## config.mk

```make
export PLATFORM = ihp-sg13g2
export DESIGN_NAME = mem_port_arbiter
export DESIGN_NICKNAME = d
export VERILOG_FILES = /design/src/rtl/mem_port_arbiter.sv
export SDC_FILE = /design/constraint.sdc
export NUM_CORES = 1
export LEC_CHECK = 0
export BUFFER_PORTS_ARGS = -buffer_cell sg13g2_buf_2
export CORE_MARGIN = 22
export CORE_UTILIZATION = 45
export DETAILED_ROUTE_END_ITERATION = 6
export PLACE_DENSITY = 0.83
export SYNTH_ARGS = -nofsm -noshare
export SYNTH_HDL_FRONTEND = slang
export SYNTH_SLANG_ARGS = --single-unit
```

## constraint.sdc

```tcl
create_clock -name clk -period 1.4 [get_ports clk]
set_input_delay 0.07 -clock clk [delete_from_list [all_inputs] [get_ports clk]]
set_output_delay 0.07 -clock clk [all_outputs]
set_load 0.02 [all_outputs]
```

## src/rtl/mem_port_arbiter.sv

```systemverilog
// mem_port_arbiter
//   Shares one single-ported memory between the instruction-fetch port (I)
//   and the data-access port (D). Each access holds the memory for LAT
//   cycles (BUSY), then pulses the owner's ready for one cycle (DONE).
//   D normally wins a tie; after MAX_SKIP consecutive D wins with I waiting,
//   I is forced through so fetch cannot starve.
//
// Ports
//   clk, reset              clock, synchronous active-high reset
//   i_req/i_addr            fetch request (held until i_ready)
//   i_rdata/i_ready         fetch result word, one-cycle completion pulse
//   d_req/d_we/d_addr/d_wdata  data request (held until d_ready)
//   d_rdata/d_ready         load result word, one-cycle completion pulse
//   stall_f/stall_m         pipeline stall requests (combinational)
//   mem_en/mem_we/mem_addr/mem_wdata/mem_rdata  memory-side interface
module mem_port_arbiter #(
    parameter int LAT      = 2,
    parameter int MAX_SKIP = 3
) (
    input  logic        clk,
    input  logic        reset,
    input  logic        i_req,
    input  logic [31:0] i_addr,
    output logic [31:0] i_rdata,
    output logic        i_ready,
    input  logic        d_req,
    input  logic        d_we,
    input  logic [31:0] d_addr,
    input  logic [31:0] d_wdata,
    output logic [31:0] d_rdata,
    output logic        d_ready,
    output logic        stall_f,
    output logic        stall_m,
    output logic        mem_en,
    output logic        mem_we,
    output logic [31:0] mem_addr,
    output logic [31:0] mem_wdata,
    input  logic [31:0] mem_rdata
);
    localparam int CW = $clog2(LAT) + 1;
    localparam int SW = $clog2(MAX_SKIP) + 1;

    localparam logic [1:0] S_IDLE = 2'd0;
    localparam logic [1:0] S_BUSY = 2'd1;
    localparam logic [1:0] S_DONE = 2'd2;

    localparam logic OWN_I = 1'b0;
    localparam logic OWN_D = 1'b1;

    logic [1:0]    state_q, state_d;
    logic          owner_q, owner_d;
    logic [CW-1:0] cnt_q, cnt_d;
    logic [SW-1:0] skip_q, skip_d;
    logic          we_q, we_d;
    logic [31:0]   addr_q, addr_d;
    logic [31:0]   wdata_q, wdata_d;
    logic [31:0]   i_rdata_q, i_rdata_d;
    logic [31:0]   d_rdata_q, d_rdata_d;

    logic skip_sat;
    logic grant_d, grant_i;

    // Grants are only ever made from IDLE; D loses a tie only once I has
    // been passed over MAX_SKIP times in a row.
    assign skip_sat = (skip_q == SW'(MAX_SKIP));
    assign grant_d  = (state_q == S_IDLE) && d_req && (!i_req || !skip_sat);
    assign grant_i  = (state_q == S_IDLE) && i_req && !grant_d;

    always_comb begin
        state_d   = state_q;
        owner_d   = owner_q;
        cnt_d     = cnt_q;
        skip_d    = skip_q;
        we_d      = we_q;
        addr_d    = addr_q;
        wdata_d   = wdata_q;
        i_rdata_d = i_rdata_q;
        d_rdata_d = d_rdata_q;
        case (state_q)
            S_IDLE: begin
                if (grant_d) begin
                    owner_d = OWN_D;
                    we_d    = d_we;
                    addr_d  = d_addr;
                    wdata_d = d_wdata;
                    cnt_d   = CW'(LAT - 1);
                    state_d = S_BUSY;
                    // Only a D win that actually bypassed a waiting I counts.
                    if (i_req && !skip_sat) skip_d = skip_q + SW'(1);
                end else if (grant_i) begin
                    owner_d = OWN_I;
                    we_d    = 1'b0;
                    addr_d  = i_addr;
                    wdata_d = '0;
                    cnt_d   = CW'(LAT - 1);
                    state_d = S_BUSY;
                    skip_d  = '0;
                end
            end
            S_BUSY: begin
                if (cnt_q == '0) begin
                    state_d = S_DONE;
                    // mem_rdata is valid in the last BUSY cycle only.
                    if (!we_q) begin
                        if (owner_q == OWN_D) d_rdata_d = mem_rdata;
                        else                  i_rdata_d = mem_rdata;
                    end
                end else begin
                    cnt_d = cnt_q - CW'(1);
                end
            end
            S_DONE:  state_d = S_IDLE;
            default: state_d = S_IDLE;
        endcase
    end

    always_ff @(posedge clk) begin
        if (reset) begin
            state_q   <= S_IDLE;
            owner_q   <= OWN_I;
            cnt_q     <= '0;
            skip_q    <= '0;
            we_q      <= 1'b0;
            addr_q    <= '0;
            wdata_q   <= '0;
            i_rdata_q <= '0;
            d_rdata_q <= '0;
        end else begin
            state_q   <= state_d;
            owner_q   <= owner_d;
            cnt_q     <= cnt_d;
            skip_q    <= skip_d;
            we_q      <= we_d;
            addr_q    <= addr_d;
            wdata_q   <= wdata_d;
            i_rdata_q <= i_rdata_d;
            d_rdata_q <= d_rdata_d;
        end
    end

    assign i_ready   = (state_q == S_DONE) && (owner_q == OWN_I);
    assign d_ready   = (state_q == S_DONE) && (owner_q == OWN_D);
    assign i_rdata   = i_rdata_q;
    assign d_rdata   = d_rdata_q;
    assign stall_f   = i_req && !i_ready;
    assign stall_m   = d_req && !d_ready;

    // Memory side is quiet (all zero) outside BUSY.
    assign mem_en    = (state_q == S_BUSY);
    assign mem_we    = mem_en && we_q;
    assign mem_addr  = mem_en ? addr_q  : '0;
    assign mem_wdata = mem_en ? wdata_q : '0;

endmodule

```

==> run_summary.xml <==
<?xml version="1.0" encoding="UTF-8"?>
<metrics>
  <group name="cts">
    <metric name="clock_sink_count" unit="">137</metric>
    <metric name="htreeDepth" unit="">5</metric>
    <metric name="clkSlewWorstSetupHoldPaths" unit="ns">0.02</metric>
    <metric name="insertion_delay" unit="ns">0.36</metric>
    <metric name="cts_inserted_buffers" unit="">49</metric>
    <metric name="clock_tree.root_cell" unit="">buf_8</metric>
    <metric name="tritoncts_clock_tree" unit="">done</metric>
    <metric name="cts_max_path_buffers" unit="">3</metric>
  </group>
  <group name="floorplanning">
    <metric name="core_area" unit="sq um">27800</metric>
    <metric name="num_tap_cells" unit="">0</metric>
    <metric name="die_w" unit="microns">211</metric>
    <metric name="effective_utilization_at_floorplan" unit="">0.453</metric>
    <metric name="design.die.area" unit="sq um">44600</metric>
    <metric name="num_io_pins" unit="">267</metric>
    <metric name="num_rows" unit="">44</metric>
    <metric name="floorplan.die.height" unit="microns">211</metric>
  </group>
  <group name="sta">
    <metric name="clock_skew" unit="ns">0.00726</metric>
    <metric name="timing.final.crit_share" unit="">0.946</metric>
    <metric name="measured_slew_at_the_worst_slew_check_pin" unit="ns">0.307</metric>
    <metric name="fmax" unit="MHz">755</metric>
    <metric name="pins_over_their_fanout_limit" unit="">1</metric>
    <metric name="hold_viol_final" unit="">0</metric>
    <metric name="timing.final.setup_violations" unit="">0</metric>
    <metric name="slew_hr" unit="">0.877</metric>
    <metric name="final-max-slew-violation-count" unit="">0</metric>
    <metric name="period_needed" unit="ns">1.32</metric>
  </group>
  <group name="global_route">
    <metric name="antenna_found_initial" unit="">0</metric>
    <metric name="grt_pass1_vias" unit="">7737</metric>
    <metric name="grt_pass1_wl" unit="microns">57700</metric>
    <metric name="pin_count_of_the_biggest_net_entering_global_routing" unit="">17</metric>
    <metric name="track_usage" unit="">0.114</metric>
    <metric name="gr-total-overflow" unit="">0</metric>
  </group>
  <group name="detailed_routing">
    <metric name="vias_per_cell" unit="">5.62</metric>
    <metric name="wl_per_cell" unit="microns">27.9</metric>
    <metric name="post-route-drc-count" unit="">0</metric>
    <metric name="dr_wl_metal4" unit="microns">2820</metric>
    <metric name="drt-metal2-wl" unit="microns">20600</metric>
    <metric name="wl_metal3" unit="microns">15500</metric>
    <metric name="via_count" unit="">7831</metric>
    <metric name="drt-pass1-iter-count" unit="">5</metric>
    <metric name="ant_nets" unit="">0</metric>
    <metric name="detailedRoute.firstIterationViolations" unit="">547</metric>
    <metric name="drt_wl_total" unit="microns">38900</metric>
  </group>
  <group name="worst_setup_path">
    <metric name="crit-reg2reg-launch" unit="">state_q[1]</metric>
    <metric name="crit_top_cell" unit="">buf_4</metric>
    <metric name="cell_breakdown_of_the_critical_path" unit="">nand2b_2 -&gt; buf_8 -&gt; buf_4 -&gt; buf_4 -&gt; nor2_1 -&gt; buf_2</metric>
    <metric name="critical-path-slowest-cell" unit="">dfrbpq_2</metric>
    <metric name="critPathArrivalTime" unit="ns">1.25</metric>
    <metric name="critPathCaptureType" unit="">primary output</metric>
    <metric name="critPathMaxFanout" unit="">8</metric>
    <metric name="cp_slowest_stage_delay" unit="ns">0.19</metric>
    <metric name="critical-path-top-delay-family" unit="">buffers and inverters</metric>
    <metric name="critPathLaunchType" unit="">register</metric>
    <metric name="timing.critical_path.buf_inv" unit="">4</metric>
    <metric name="worst-endpoint-required" unit="ns">1.33</metric>
    <metric name="worstSetupStartpoint" unit="">state_q[1]</metric>
    <metric name="timing.setup.critical_path_class" unit="">reg -&gt; out</metric>
  </group>
  <group name="flow_run">
    <metric name="timing.max_cap.violations" unit="">0</metric>
  </group>
  <group name="power">
    <metric name="power.density_cell_area" unit="nW/um^2">618</metric>
    <metric name="totalPowerFinal" unit="uW">12200</metric>
    <metric name="ir_worst_vdd" unit="V">0.0173</metric>
    <metric name="power.leakage" unit="uW">0.677</metric>
  </group>
  <group name="synthesis">
    <metric name="post_synthesis_sequential_area_ratio" unit="">0.533</metric>
    <metric name="synthesized_netlist_cell_count" unit="">779</metric>
    <metric name="synth-seq-cells" unit="">137</metric>
    <metric name="synth_flop_cell" unit="">dfrbpq_1</metric>
    <metric name="synthesis.yosys.warnings" unit="">1</metric>
    <metric name="netlist_area" unit="sq um">12600</metric>
    <metric name="ys_types" unit="">29</metric>
    <metric name="post_synth.cell_area_avg" unit="sq um">16.2</metric>
  </group>
  <group name="finish">
    <metric name="stdcell_count" unit="">1394</metric>
    <metric name="finish.net_count" unit="">1520</metric>
    <metric name="drive_gt1_frac" unit="">0.298</metric>
    <metric name="n_antenna_cell" unit="">0</metric>
    <metric name="area_delta_synth_final" unit="%">57.1</metric>
  </group>
  <group name="outcome">
    <metric name="violations" unit="">max-fanout violations</metric>
    <metric name="result_of_the_run" unit="">finished, violations left</metric>
  </group>
  <group name="hold_path">
    <metric name="holdCritStartpoint" unit="">d_addr[9]</metric>
    <metric name="hold_class" unit="">in -&gt; reg</metric>
  </group>
  <group name="place">
    <metric name="place_congestion" unit="">0.618</metric>
    <metric name="detailed_place_hpwl" unit="microns">27000</metric>
    <metric name="placement.io_buffers" unit="">266</metric>
    <metric name="dp_cells" unit="">1228</metric>
  </group>
</metrics>
what timing repair did:
item | in CTS | in global routing
setup buffers | 1 | 0
endpoints found under the setup margin | 40 | 36
hold buffers | 104 | 3
gates resized for setup | 5 | 28
hold endpoints to repair | 131 | 3
cell type report:
class / count / area, sq um
clock inverters: 9 / 49.0
tie cells: 137 / 994
flip-flops and latches: 137 / 6720
multi-input cells: 525 / 5020
fillers: 1209 / 7990
inverters: 39 / 218
repair buffers: 498 / 5290
clock buffers: 49 / 1500
state kept, by name, summed over array words and instances, names as in the netlist:
name and flops:
cnt_q 2, state_q 2, i_rdata 32, owner_q 1
d_rdata 32, skip_q 3, we_q 1, addr_q 32
wdata_q 32
metal layers:
| layer | global-route usage | up-vias | share of wire |
|---|---|---|---|
| Metal3 | 0.160 | 388 | 0.40 |
| Metal1 | - | 3833 | - |
| Metal2 | 0.303 | 3598 | 0.53 |
| Metal4 | 0.0114 | 12 | 0.072 |
| Metal5 | 0 | - | 0.00085 |
synthesized netlist by cell type, types with 2 or more instances:
cell        n  area (sq um)
dfrbpq_1  137          6710
nand2_1   137           994
a21oi_1   104           943
buf_1      51           370
nor2_1     39           283
inv_1      38           207
and2_1     35           318
o21ai_1    35           318
nand3_1    33           299
a221oi_1   32           464
and3_1     32           406
a21oi_2    30           435
nand2_2    30           327
buf_2      22           200
buf_8       3          70.8
nand4_1     3          32.7
nor3_1      3          27.2
nor2b_1     2          18.1
or2_1       2          18.1
or4_1       2          29.0
final timing paths:
kind | depth (start not counted) | to | slack, ns
min | 4 | addr_q[9] | 0.03
max reg2reg | 7 | i_rdata[24] | 0.13
min reg2reg | 2 | wdata_q[26] | 0.29
max | 6 | mem_addr[0] | 0.08
cells in the final DEF, fill, tap and decap left out, drive strengths merged, types with 2 or more instances in the layout:
cell type / count
or2: 2
and2: 35
nor2b: 2
nand4: 3
and3: 32
nor2: 39
dlygate4sd3: 107
o21ai: 35
a21oi: 134
dfrbpq: 137
nand3: 33
inv: 48
nand2: 167
a221oi: 32
nor3: 4
or4: 2
buf: 440
tiehi: 137
worst register-to-register path, stage delays in order (launching register included):
cell and delay, ns:
dfrbpq_2 0.19, nand2b_2 0.15, buf_1 0.12, or4_1 0.21, buf_1 0.18, buf_1 0.15, nand2_1 0.08, a21oi_2 0.07
through the flow:
| stage | cell area (sq um) | worst slack [ns] | setup TNS (ns) | util | hold WS [ns] |
|---|---|---|---|---|---|
| after floorplan | 13600 | 0.326 | 0 | - | 0.169 |
| after global placement | 16300 | 0.206 | 0 | 0.587 | 0.245 |
| after detailed placement | 16300 | 0.145 | 0 | 0.587 | 0.247 |
| after CTS | 19600 | 0.0152 | 0 | 0.705 | 0.000376 |
| after global routing | 19800 | -0.0134 | -0.0520 | 0.712 | 0.000983 |
| final | 19800 | 0.0752 | 0 | 0.712 | 0.0252 |
power by group:
part           internal, uW  switching, uW
Clock                  3400           1440
Sequential             5680           85.6
Combinational           706            902
kinds of logic after synthesis:
family          share of synthesized area
simple gates                        0.225
compound gates                      0.172
buf+inv                            0.0690
flops                               0.533
other cells                      0.000576
Note: power is estimated with default switching activity, not from simulation.
